==> config.mk <==
export PLATFORM = ihp-sg13g2
export DESIGN_NAME = fp_sqrt_sched
export DESIGN_NICKNAME = d
export VERILOG_FILES = /design/src/rtl/fp_sqrt_sched.sv
export SDC_FILE = /design/constraint.sdc
export NUM_CORES = 1
export LEC_CHECK = 0
export BUFFER_PORTS_ARGS = -buffer_cell sg13g2_buf_4
export CORE_AREA = 25 25 262 265
export DETAILED_ROUTE_END_ITERATION = 6
export DIE_AREA = 0 0 287 290
export HOLD_SLACK_MARGIN = 0.06
export SYNTH_ARGS = -nofsm -noshare
export SYNTH_HDL_FRONTEND = slang
export SYNTH_SLANG_ARGS = --single-unit
==> constraint.sdc <==
create_clock -name clk -period 1.85 [get_ports clk]
set_input_delay 0.2775 -clock clk [delete_from_list [all_inputs] [get_ports clk]]
set_output_delay 0.2775 -clock clk [all_outputs]
set_load 0.01 [all_outputs]
==> src/rtl/fp_sqrt_sched.sv <==
// Shares one pipelined fp_sqrt among num_req requesters: round-robin issue, tag tracking
// through the fixed datapath latency, and a one-entry response buffer per requester.
module fp_sqrt_sched #(
    parameter int unsigned sig_width   = 23,
    parameter int unsigned ex_width    = 8,
    parameter int unsigned pipe_stages = 0,
    parameter int unsigned num_req     = 4,
    localparam int unsigned W          = sig_width + ex_width + 1
) (
    input  logic                 clk,
    input  logic                 reset,
    input  logic [num_req-1:0]   req_valid,
    output logic [num_req-1:0]   req_ready,
    input  logic [num_req*W-1:0] req_a,
    input  logic [num_req*3-1:0] req_round,
    output logic [num_req-1:0]   resp_valid,
    input  logic [num_req-1:0]   resp_ready,
    output logic [num_req*W-1:0] resp_z,
    output logic [num_req*8-1:0] resp_status,
    output logic [W-1:0]         sq_a,
    output logic [2:0]           sq_round,
    output logic                 sq_enable,
    output logic                 sq_resetn,
    input  logic [W-1:0]         sq_z,
    input  logic [7:0]           sq_status,
    output logic                 busy
);

    localparam int unsigned L   = pipe_stages;
    localparam int unsigned IDW = (num_req > 1) ? $clog2(num_req) : 1;

    logic [IDW-1:0]     ptr;
    logic [num_req-1:0] inflight;
    logic [num_req-1:0] elig;
    logic               grant;
    logic [IDW-1:0]     gid;
    logic [W-1:0]       a_arr   [num_req];
    logic [2:0]         rnd_arr [num_req];
    logic [W-1:0]       last_a;
    logic [2:0]         last_round;
    logic               exit_v;
    logic [IDW-1:0]     exit_id;
    int unsigned        idx;

    // Eligibility uses registered state only; nothing is granted while in reset.
    assign elig = req_valid & ~inflight & ~resp_valid & {num_req{~reset}};

    // Round-robin search starting at ptr.
    always_comb begin
        grant = 1'b0;
        gid   = '0;
        idx   = 0;
        for (int unsigned i = 0; i < num_req; i++) begin
            idx = (32'(ptr) + i) % num_req;
            if (!grant && elig[IDW'(idx)]) begin
                grant = 1'b1;
                gid   = IDW'(idx);
            end
        end
    end

    assign sq_a      = grant ? a_arr[gid] : last_a;
    assign sq_round  = grant ? rnd_arr[gid] : last_round;
    assign sq_enable = ~reset;
    assign sq_resetn = ~reset;
    assign busy      = (|inflight) | (|resp_valid);

    always_ff @(posedge clk) begin
        if (reset) begin
            ptr        <= '0;
            last_a     <= '0;
            last_round <= '0;
        end else if (grant) begin
            ptr        <= (gid == IDW'(num_req - 1)) ? '0 : gid + IDW'(1);
            last_a     <= a_arr[gid];
            last_round <= rnd_arr[gid];
        end
    end

    // Tag tracking: {valid, id} travels alongside the operand through the datapath.
    if (L == 0) begin : g_comb_tag
        assign exit_v  = grant;
        assign exit_id = gid;
    end else begin : g_pipe_tag
        logic [L-1:0]          tag_v;
        logic [L-1:0][IDW-1:0] tag_id;

        always_ff @(posedge clk) begin
            if (reset) begin
                tag_v  <= '0;
                tag_id <= '0;
            end else begin
                tag_v  <= L'({tag_v, grant});
                tag_id <= (L*IDW)'({tag_id, gid});
            end
        end

        assign exit_v  = tag_v[L-1];
        assign exit_id = tag_id[L-1];
    end

    for (genvar i = 0; i < num_req; i++) begin : g_req
        localparam logic [IDW-1:0] ID = IDW'(i);
        logic         hit_grant;
        logic         hit_exit;
        logic         rv;
        logic         inf;
        logic [W-1:0] z;
        logic [7:0]   st;

        assign a_arr[i]   = req_a[i*W +: W];
        assign rnd_arr[i] = req_round[i*3 +: 3];
        assign hit_grant  = grant && (gid == ID);
        assign hit_exit   = exit_v && (exit_id == ID);

        // A capture never meets a full buffer, so capture and release cannot collide.
        always_ff @(posedge clk) begin
            if (reset) begin
                rv  <= 1'b0;
                inf <= 1'b0;
                z   <= '0;
                st  <= '0;
            end else begin
                if (hit_grant) inf <= 1'b1;
                if (hit_exit)  inf <= 1'b0;
                if (rv && resp_ready[i]) rv <= 1'b0;
                if (hit_exit) begin
                    rv <= 1'b1;
                    z  <= sq_z;
                    st <= sq_status;
                end
            end
        end

        assign req_ready[i]         = hit_grant;
        assign inflight[i]          = inf;
        assign resp_valid[i]        = rv;
        assign resp_z[i*W +: W]     = z;
        assign resp_status[i*8 +: 8] = st;
    end

endmodule
==> results_dict.tcl, run 1 <==
set metrics [dict create \
    track_usage_pct 9.10 \
    crit_type "reg2out" \
    final_max_slew_viol_count 0 \
    nNetsFinal 2137 \
    crit_required_ns 1.57 \
    rows 63 \
    overflow 0 \
    cpMaxStageDelayCell "o21ai_1" \
    ant_nets 0 \
    skew_ns 0.0152 \
    syn_inst 1100 \
    syn_avg_cell_area_um2 17.1 \
    num_vias 10444 \
    placed_area_um2 27000 \
    fmax_mhz 484 \
    die_height_um 290 \
    place_congestion 0.664 \
    cts_root_buf "buf_8" \
    seq_area_frac_synth_pct 52.4 \
    cts_tree "built" \
    hpwlAfterDp_um 50800 \
    crit_path_max_incr_delay_ns 0.22 \
    fin_crit_ns 2.06 \
    antenna_found_initial 0 \
    startpoint_type "flip-flop" \
    drc 0 \
    grt_pass1_wl_um 85500 \
    status "finished, violations left" \
    grt_pass1_vias 10998 \
    htreeDepth 2 \
    max_slew_margin_pct 90.9 \
    layout-drive-gt1-share_pct 31.0 \
    setup_viol 37 \
    end_kind "output pin" \
    coreArea_um2 56200 \
    cp_max_fo 8 \
    syn_to_final_growth_pct 59.9 \
    ys_ff_latch 201 \
    drv_fanout 0 \
    p_per_area_nw_per_um2 423 \
    arrival_ns 1.79 \
    worst_ir_drop_vdd_mv 11.3 \
    synth_cell_types 32 \
    violations "negative setup slack" \
    cts.clk_slew.worst_paths_ns 0.03 \
    rsz0062_at_grt "yes" \
    port_buffers 395 \
    first_pass_iters 4 \
    drt-total-wl_um 60900 \
    drt_iter0_drc 582 \
    fin_ws_ns -0.214 \
    worstMarginPinSlew_ns 0.229 \
    hp-class "in2reg" \
    netlist_area_um2 18800 \
    grt_max_degree 9 \
    die_area_um2 83200 \
    cts.sinks 201 \
    multiInputGateArea_um2 7700 \
    ys.warnings.count 1 \
    p_leak_uw 1.90 \
    p_total_uw 12700 \
    hold_violations 0 \
    wl_per_cell_um 31.3 \
    period_share_pct 112 \
    n_tap_cell 0 \
    clk_latency_ns 0.31 \
    rrSetupSlack_ns 0.02 \
    start_util_pct 33.4 \
    viasPerCell 5.36 \
    clockBufferDepth 3 \
    io_pins 396 \
    fin_area_um2 30000 \
    crit_chain "nand2b_2 -> a22oi_1 -> o21ai_1 -> buf_2 -> buf_2 -> buf_8 -> buf_8 -> or3_1 -> o21ai_1 -> a221oi_1 -> buf_4" \
    fillers 3108 \
    maxCapViolCount 0 \
    cts_buffers 31 \
    ys.flop_type "dfrbpq_1" \
    cts-hold-fix-buffers 0 \
    die_w_um 287 \
    seqCellArea_um2 9850 \
    antenna_cells 0 \
]
-- through the flow --
stage	std cells	hold WS, ns	util (%)	TNS (ns)	worst slack, ns
final	1949	0.152	53.4	-6.40	-0.214
after global routing	1949	0.127	53.4	-14.69	-0.376
after CTS	1921	0.131	51.9	-6.21	-0.206
after detailed placement	1850	0.293	48.0	-5.17	-0.252
after global placement	1849	0.289	48.0	-0.625	-0.0679
after floorplan	1300	0.299	-	0	0.308
-- cell usage in the layout, fill, tap and decap left out, drive strengths merged --
cell / netlist / final
and3: 3 / 3
and2: 45 / 45
nand4: 1 / 1
or2: 1 / 1
tiehi: 1 / 201
a21o: 2 / 2
a21oi: 184 / 184
buf: 112 / 760
a221oi: 69 / 69
nor3: 5 / 5
nor2: 43 / 43
nor2b: 3 / 3
nor4: 6 / 6
mux2: 40 / 40
o21ai: 86 / 86
inv: 13 / 14
a22oi: 4 / 4
nand3: 46 / 46
dfrbpq: 201 / 201
nand2b: 46 / 46
or3: 11 / 11
nand2: 177 / 177
or4: 1 / 1
-- power breakdown --
group / total, uW / internal, uW / switching (uW)
clock: 3760 / 2460 / 1300
combinational: 2550 / 1360 / 1190
sequential: 6410 / 6290 / 117
-- Yosys cell counts (2+ instances only) --
| master | count | share of area (%) |
|---|---|---|
| a22oi_1 | 4 | 0.23 |
| a221oi_1 | 69 | 5.3 |
| nor2_1 | 43 | 1.7 |
| inv_1 | 11 | 0.32 |
| nor2b_2 | 3 | 0.20 |
| buf_1 | 37 | 1.4 |
| or3_1 | 11 | 0.74 |
| a21o_1 | 2 | 0.14 |
| nand2_1 | 176 | 6.8 |
| nand2b_1 | 45 | 2.2 |
| nor4_1 | 6 | 0.35 |
| a21oi_1 | 184 | 8.9 |
| and2_1 | 45 | 2.2 |
| mux2_1 | 40 | 3.9 |
| buf_16 | 4 | 0.97 |
| buf_8 | 11 | 1.4 |
| nor3_1 | 4 | 0.19 |
| dfrbpq_1 | 201 | 52 |
| nand3_1 | 46 | 2.2 |
| o21ai_1 | 86 | 4.2 |
| and3_1 | 3 | 0.20 |
| buf_4 | 27 | 2.1 |
| buf_2 | 33 | 1.6 |
-- cells by family after synthesis --
family / share of synthesized area, %
flip-flops: 52.4
other: 0.0386
buffers and inverters: 7.87
AND/OR/NAND/NOR: 17.1
multiplexers: 3.86
AO/OA/AOI/OAI: 18.7
-- routing by layer --
layer / part of all wire, % / vias up / routed length [um] / track usage, %
Metal3: 48 / 195 / 29300 / 15.8
Metal1: - / 5525 / - / -
Metal4: 2.0 / 4 / 1230 / 0.178
Metal5: 0.021 / - / 13 / 0
Metal2: 50 / 4720 / 30400 / 20.8
-- critical path: cells and delay by family (launching register included) --
kind / cells / cell delay, ns
AO/OA/AOI/OAI: 4 / 0.60
AND/OR/NAND/NOR: 2 / 0.17
flip-flops: 1 / 0.19
buffers and inverters: 5 / 0.51
-- cell type report --
| class | instances | share of cell area [%] |
|---|---|---|
| multi-input combinational | 773 | 25.6 |
| tie | 201 | 4.86 |
| sequential | 201 | 32.8 |
| clock inverter | 1 | 0.0181 |
| inverter | 13 | 0.290 |
| clock buffer | 34 | 4.77 |
| timing repair buffer | 726 | 31.7 |
-- worst paths after layout --
path,from,end,depth (start not counted)
worst max-delay path,g_req[1].rv$_SDFFE_PP0P_,sq_a[2],11
worst min-delay path,req_a[12],last_a[12]$_SDFF_PP0_,3
worst max register to register,g_req[3].rv$_SDFFE_PP0P_,g_req[2].st[6]$_SDFFE_PP0P_,14
worst min register to register,g_req[1].z[28]$_SDFFE_PP0P_,g_req[1].z[28]$_SDFFE_PP0P_,2
-- sequential cells by signal, indices dropped and copies added, names as in the netlist --
name / flops
g_req.rv: 4
g_req.st: 32
g_req.z: 128
last_a: 32
last_round: 3
ptr: 2
-- what timing repair did --
item	4_1_cts	5_1_grt
setup buffers	43	33
gates cloned	0	0
pin swaps	38	40
endpoints found under the setup margin	39	120
hold endpoints to repair	0	0
resized for setup	87	79
Power figures use the tool's default switching activity.
==> inputs of run 2 (changes only) <==
==> constraint.sdc (replaced) <==
create_clock -name clk -period 2.3 [get_ports clk]
set_input_delay 0.345 -clock clk [delete_from_list [all_inputs] [get_ports clk]]
set_output_delay 0.345 -clock clk [all_outputs]
set_load 0.01 [all_outputs]
==> run 2 against run 1 <==
  * The flow now finishes without violations
  * Hold slack better by 0.080 ns
  * Core utilization is 4.3 points lower
  * Via count is 6.1% lower
  * Count of clock-buffer cells in the layout stayed put
  * Register-to-register slack better by 0.32 ns
  * Die area stayed put
  * Critical path depth is 2 lower
  * Highest routed layer unchanged
==> results_dict.tcl, run 2 (synthesized netlist as in run 1, its figures left out) <==
set metrics [dict create \
    status "complete, no violations" \
    p_sw_uw 1980 \
    cts.sinks 201 \
    layout-drive-gt1-share_pct 27.3 \
    largest_reg_flops 128 \
    final_common_cell "buf_4" \
    p_per_area_nw_per_um2 356 \
    io_pins 396 \
    drt_iter0_drc 433 \
    drc 0 \
    seqCellArea_um2 9850 \
    ant_nets 0 \
    drt-total-wl_um 57700 \
    r2r_cells 11 \
    setup_viol 0 \
    fillers 3252 \
    arrival_ns 1.80 \
    wl_metal4_um 724 \
    clockBufferDepth 3 \
    hp-class "in2reg" \
    cts_buffers 31 \
    path_buf_inv 4 \
    wl_per_cell_um 32.1 \
    coreArea_um2 56200 \
    grt_pass1_vias 10510 \
    nNetsFinal 1986 \
    pwr-share-seq_pct 52.5 \
    clk_latency_ns 0.30 \
    overflow 0 \
    first_pass_iters 4 \
    htreeDepth 2 \
    hold_violations 0 \
    grt_max_degree 9 \
    end_kind "output pin" \
    crit_chain "nor2b_2 -> a21oi_1 -> o21ai_1 -> buf_2 -> buf_2 -> buf_4 -> a21oi_1 -> a221oi_1 -> buf_4" \
    top_layer "Metal5" \
    power_frac_clock_pct 30.6 \
    fin_crit_ns 2.14 \
    path_depth 9 \
    largest-register "g_req.z" \
    die_area_um2 83200 \
    die_height_um 290 \
    track_usage_pct 8.71 \
    viasPerCell 5.46 \
    maxCapViolCount 0 \
    placed_area_um2 25900 \
    num_vias 9811 \
    wl_metal2_um 27400 \
    hold_depth 3 \
    switching_share_pct 20.1 \
    rsz0062_at_grt "yes" \
    final_max_slew_viol_count 0 \
    top_regs "g_req.z (128), g_req.st (32), last_a (32)" \
    die_w_um 287 \
    crit_required_ns 1.96 \
    syn_to_final_growth_pct 47.0 \
    drv_fanout 0 \
    routed-wl-metal3_um 29500 \
    n_tap_cell 0 \
    worstMarginPinSlew_ns 0.272 \
    skew_ns 0.00672 \
    multiInputGateArea_um2 7480 \
    port_buffers 395 \
    antenna_cells 0 \
    tns_ns 0 \
    cts_tree "built" \
    fmax_mhz 467 \
    antenna_found_initial 0 \
    rows 63 \
    place_congestion 0.658 \
    startpoint_type "flip-flop" \
    period_share_pct 93.0 \
    p_int_uw 7850 \
    cpMaxStageDelayCell "dfrbpq_1" \
    cts_root_buf "buf_8" \
    start_util_pct 33.4 \
    combinationalPowerShare_pct 16.9 \
    crit_path_max_incr_delay_ns 0.23 \
    cts-hold-fix-buffers 0 \
    critical_path.top_delay_family "buffers and inverters" \
    hpwlAfterDp_um 49300 \
    cp_max_fo 7 \
    p_leak_uw 2.00 \
    grt_pass1_wl_um 81500 \
    pre_cts_ws_ns 0.0659 \
    cts.clk_slew.worst_paths_ns 0.03 \
    fin_ws_ns 0.160 \
    max_slew_margin_pct 89.1 \
    crit_type "reg2out" \
    fin_area_um2 27600 \
    worst_ir_drop_vdd_mv 3.61 \
    mostFrequentLayoutCells "buf_4, tiehi, dfrbpq_1, a21oi_1, nand2_1" \
    hold_ws_ns 0.231 \
]
[run 2: metrics by stage]
stage	std cells	power (uW)	utilization, %
6_report	1798	9820	49.1
5_1_grt	1798	10100	49.1
4_1_cts	1787	9830	48.7
3_5_place_dp	1745	6800	46.1
3_3_place_gp	1745	6790	46.1
2_1_floorplan	1300	6000	-
[run 2: what timing repair did]
| item | CTS | global route |
|---|---|---|
| pin swaps | 4 | 11 |
| setup buffers | 7 | 11 |
| resized for setup | 5 | 33 |
| hold endpoints to repair | 0 | 0 |
| setup endpoints to repair | 30 | 36 |
[run 2: final cells by class]
class                           count  area share [%]
Timing Repair Buffer              575            26.5
Sequential cell                   201            35.7
Tie cell                          201            5.28
Multi-Input combinational cell    773            27.1
Clock inverter                      1          0.0197
Inverter                           13           0.282
Clock buffer                       34            5.19
[run 2: power groups by stage]
stage          clock (uW)  combinational [uW]  sequential [uW]
6_report             3000                1660             5160
5_1_grt              3160                1810             5170
4_1_cts              3050                1620             5160
3_5_place_dp            0                1610             5190
3_3_place_gp            0                1600             5190
2_1_floorplan           0                 810             5190
[run 2: metal layers]
layer | up-vias | GRT usage, %
Metal1 | 5212 | -
Metal5 | - | 0
Metal2 | 4478 | 19.0
Metal4 | 2 | 0
Metal3 | 119 | 16.0
[run 2: path summary, 6_finish.rpt]
check,from,slack [ns],endpoint
hold reg to reg,g_req[1].st[4]$_SDFFE_PP0P_,0.30,g_req[1].st[4]$_SDFFE_PP0P_
setup / recovery,ptr[0]$_SDFFE_PP0P_,0.16,sq_a[23]
hold / removal,sq_status[3],0.23,g_req[3].st[3]$_SDFFE_PP0P_
setup reg to reg,g_req[3].rv$_SDFFE_PP0P_,0.34,g_req[1].z[14]$_SDFFE_PP0P_
[run 2: worst register-to-register path, stage delays in order (launching register included)]
cell and delay [ns]:
dfrbpq_2 0.19, nand2b_2 0.12, buf_2 0.10, nand3_1 0.09, a22oi_1 0.17, buf_4 0.15, buf_2 0.10, or3_1 0.27
buf_2 0.24, buf_1 0.21, nand2_1 0.09, a21oi_1 0.09
==> inputs of run 3 (changes only) <==
--- a/config.mk
+++ b/config.mk
@@ -6,9 +6,9 @@
 export NUM_CORES = 1
 export LEC_CHECK = 0
 export BUFFER_PORTS_ARGS = -buffer_cell sg13g2_buf_4
-export CORE_AREA = 25 25 262 265
+export CORE_AREA = 22 22 259 262
 export DETAILED_ROUTE_END_ITERATION = 6
-export DIE_AREA = 0 0 287 290
+export DIE_AREA = 0 0 281 284
 export HOLD_SLACK_MARGIN = 0.06
 export SYNTH_ARGS = -nofsm -noshare
 export SYNTH_HDL_FRONTEND = slang
==> run 3 against run 2 <==
  * Critical path depth increased by 3
  * Count of clock-buffer cells in the layout unchanged
  * Clock skew increased by 0.00091 ns
  * Non-clock buffer count decreased by 2
  * Sequential power about the same
  * Register-to-register slack got worse by 0.03 ns
  * Core utilization decreased by 0.20 points
  * Global-route usage increased by 0.26 points
  * Final area decreased by 0.20%
  * Critical path type unchanged
  * Critical endpoint is now sq_a[30]
  * Largest cell class unchanged
  * Highest routed layer unchanged
==> results_dict.tcl, run 3 (synthesized netlist as in run 1, its figures left out) <==
set metrics [dict create \
    cts.sinks 201 \
    p_per_area_nw_per_um2 357 \
    pre_cts_ws_ns 0.0549 \
    coreArea_um2 56400 \
    hold_depth 3 \
    final_max_slew_viol_count 0 \
    skew_ns 0.00764 \
    port_buffers 395 \
    antenna_found_initial 0 \
    syn_to_final_growth_pct 46.7 \
    nNetsFinal 1984 \
    crit_type "reg2out" \
    crit_start "g_req[0].rv$_SDFFE_PP0P_" \
    first_pass_iters 4 \
    drt_iter0_drc 462 \
    cts-hold-fix-buffers 0 \
    worstMarginPinSlew_ns 0.353 \
    hp-class "in2reg" \
    die_height_um 284 \
    maxCapViolCount 0 \
    worst_ir_drop_vdd_mv 5.62 \
    min_from "sq_status[1]" \
    start_util_pct 33.4 \
    cts.clk_slew.worst_paths_ns 0.03 \
    seqCellArea_um2 9850 \
    crit_required_ns 1.96 \
    startpoint_type "flip-flop" \
    htreeDepth 2 \
    reg2reg_from "g_req[1].rv$_SDFFE_PP0P_" \
    cp_max_fo 8 \
    grt_pass1_wl_um 81800 \
    cts_root_buf "buf_8" \
    rsz0062_at_grt "yes" \
    antenna_cells 0 \
    io_pins 396 \
    ant_nets 0 \
    hold_violations 0 \
    grt_max_degree 9 \
    wl_per_cell_um 31.5 \
    rows 63 \
    drv_fanout 0 \
    largest-register "g_req.z" \
    fmax_mhz 455 \
    place_congestion 0.643 \
    top_regs "g_req.z (128), g_req.st (32), last_a (32)" \
    end_kind "output pin" \
    period_share_pct 95.6 \
    final_common_cell "buf_4" \
    overflow 0 \
    tns_ns 0 \
    viasPerCell 5.58 \
    hold_ws_ns 0.230 \
    track_usage_pct 8.97 \
    setup_viol 0 \
    max_slew_margin_pct 85.9 \
    clk_latency_ns 0.30 \
    drc 0 \
    p_leak_uw 2.00 \
    num_vias 10023 \
    p_total_uw 9840 \
    die_area_um2 79800 \
    die_w_um 281 \
    fin_crit_ns 2.20 \
    multiInputGateArea_um2 7480 \
    arrival_ns 1.85 \
    fillers 3260 \
    layout-drive-gt1-share_pct 26.8 \
    cts_buffers 31 \
    cts_tree "built" \
    clockBufferDepth 3 \
    r2r_cells 11 \
    fin_ws_ns 0.102 \
    status "complete, no violations" \
    n_tap_cell 0 \
    largest_reg_flops 128 \
    drt-total-wl_um 56600 \
    mostFrequentLayoutCells "buf_4, tiehi, dfrbpq_1, a21oi_1, nand2_1" \
    hpwlAfterDp_um 47600 \
    grt_pass1_vias 10524 \
]
[run 3: cell count changes in the layout (fill, tap and decap cells not counted), sizes merged]
cell  change
buf       -2
[run 3: critical path, stage by stage (launching register included)]
cell	delay, ns
dfrbpq_2	0.23
nor2b_2	0.07
buf_1	0.08
a21oi_1	0.08
a22oi_1	0.11
buf_2	0.11
nor2_2	0.08
buf_8	0.10
buf_8	0.08
buf_1	0.10
a21oi_1	0.11
a221oi_1	0.22
buf_4	0.17
[run 3: worst paths after layout]
check,endpoint,slack [ns]
max,sq_a[30],0.10
min,g_req[1].st[1]$_SDFFE_PP0P_,0.23
max reg2reg,g_req[0].z[8]$_SDFFE_PP0P_,0.31
min reg2reg,g_req[1].z[4]$_SDFFE_PP0P_,0.30
[run 3: where the power goes]
group	switching (uW)	total (uW)	internal, uW
clock network	1060	3040	1980
logic	844	1640	796
registers	98.0	5160	5060
[run 3: cell type report]
cell class	instances	area share [%]
multi-input cells	773	27.1
clock buffers	34	5.20
repair buffers	573	26.4
clock inverters	1	0.0197
flip-flops and latches	201	35.7
tie cells	201	5.29
inverters	13	0.283
[run 3: metrics by stage]
stage | util (%) | instances | area, um^2
global placement | 46.0 | 1742 | 25900
detailed placement | 46.0 | 1742 | 25900
global route | 48.9 | 1796 | 27600
CTS | 48.7 | 1784 | 27400
finish | 48.9 | 1796 | 27600
floorplan | - | 1300 | 20200
[run 3: what timing repair did]
action / 4_1_cts / 5_1_grt
pin swaps: 7 / 7
setup buffers: 7 / 12
setup endpoints to repair: 35 / 37
resized for setup: 4 / 19
[run 3: routing by layer]
metal	vias up	wire length [um]	track usage, %
Metal1	5216	-	-
Metal2	4631	27100	19.8
Metal3	174	28400	16.2
Metal4	2	1090	0.140
Metal5	-	3	0
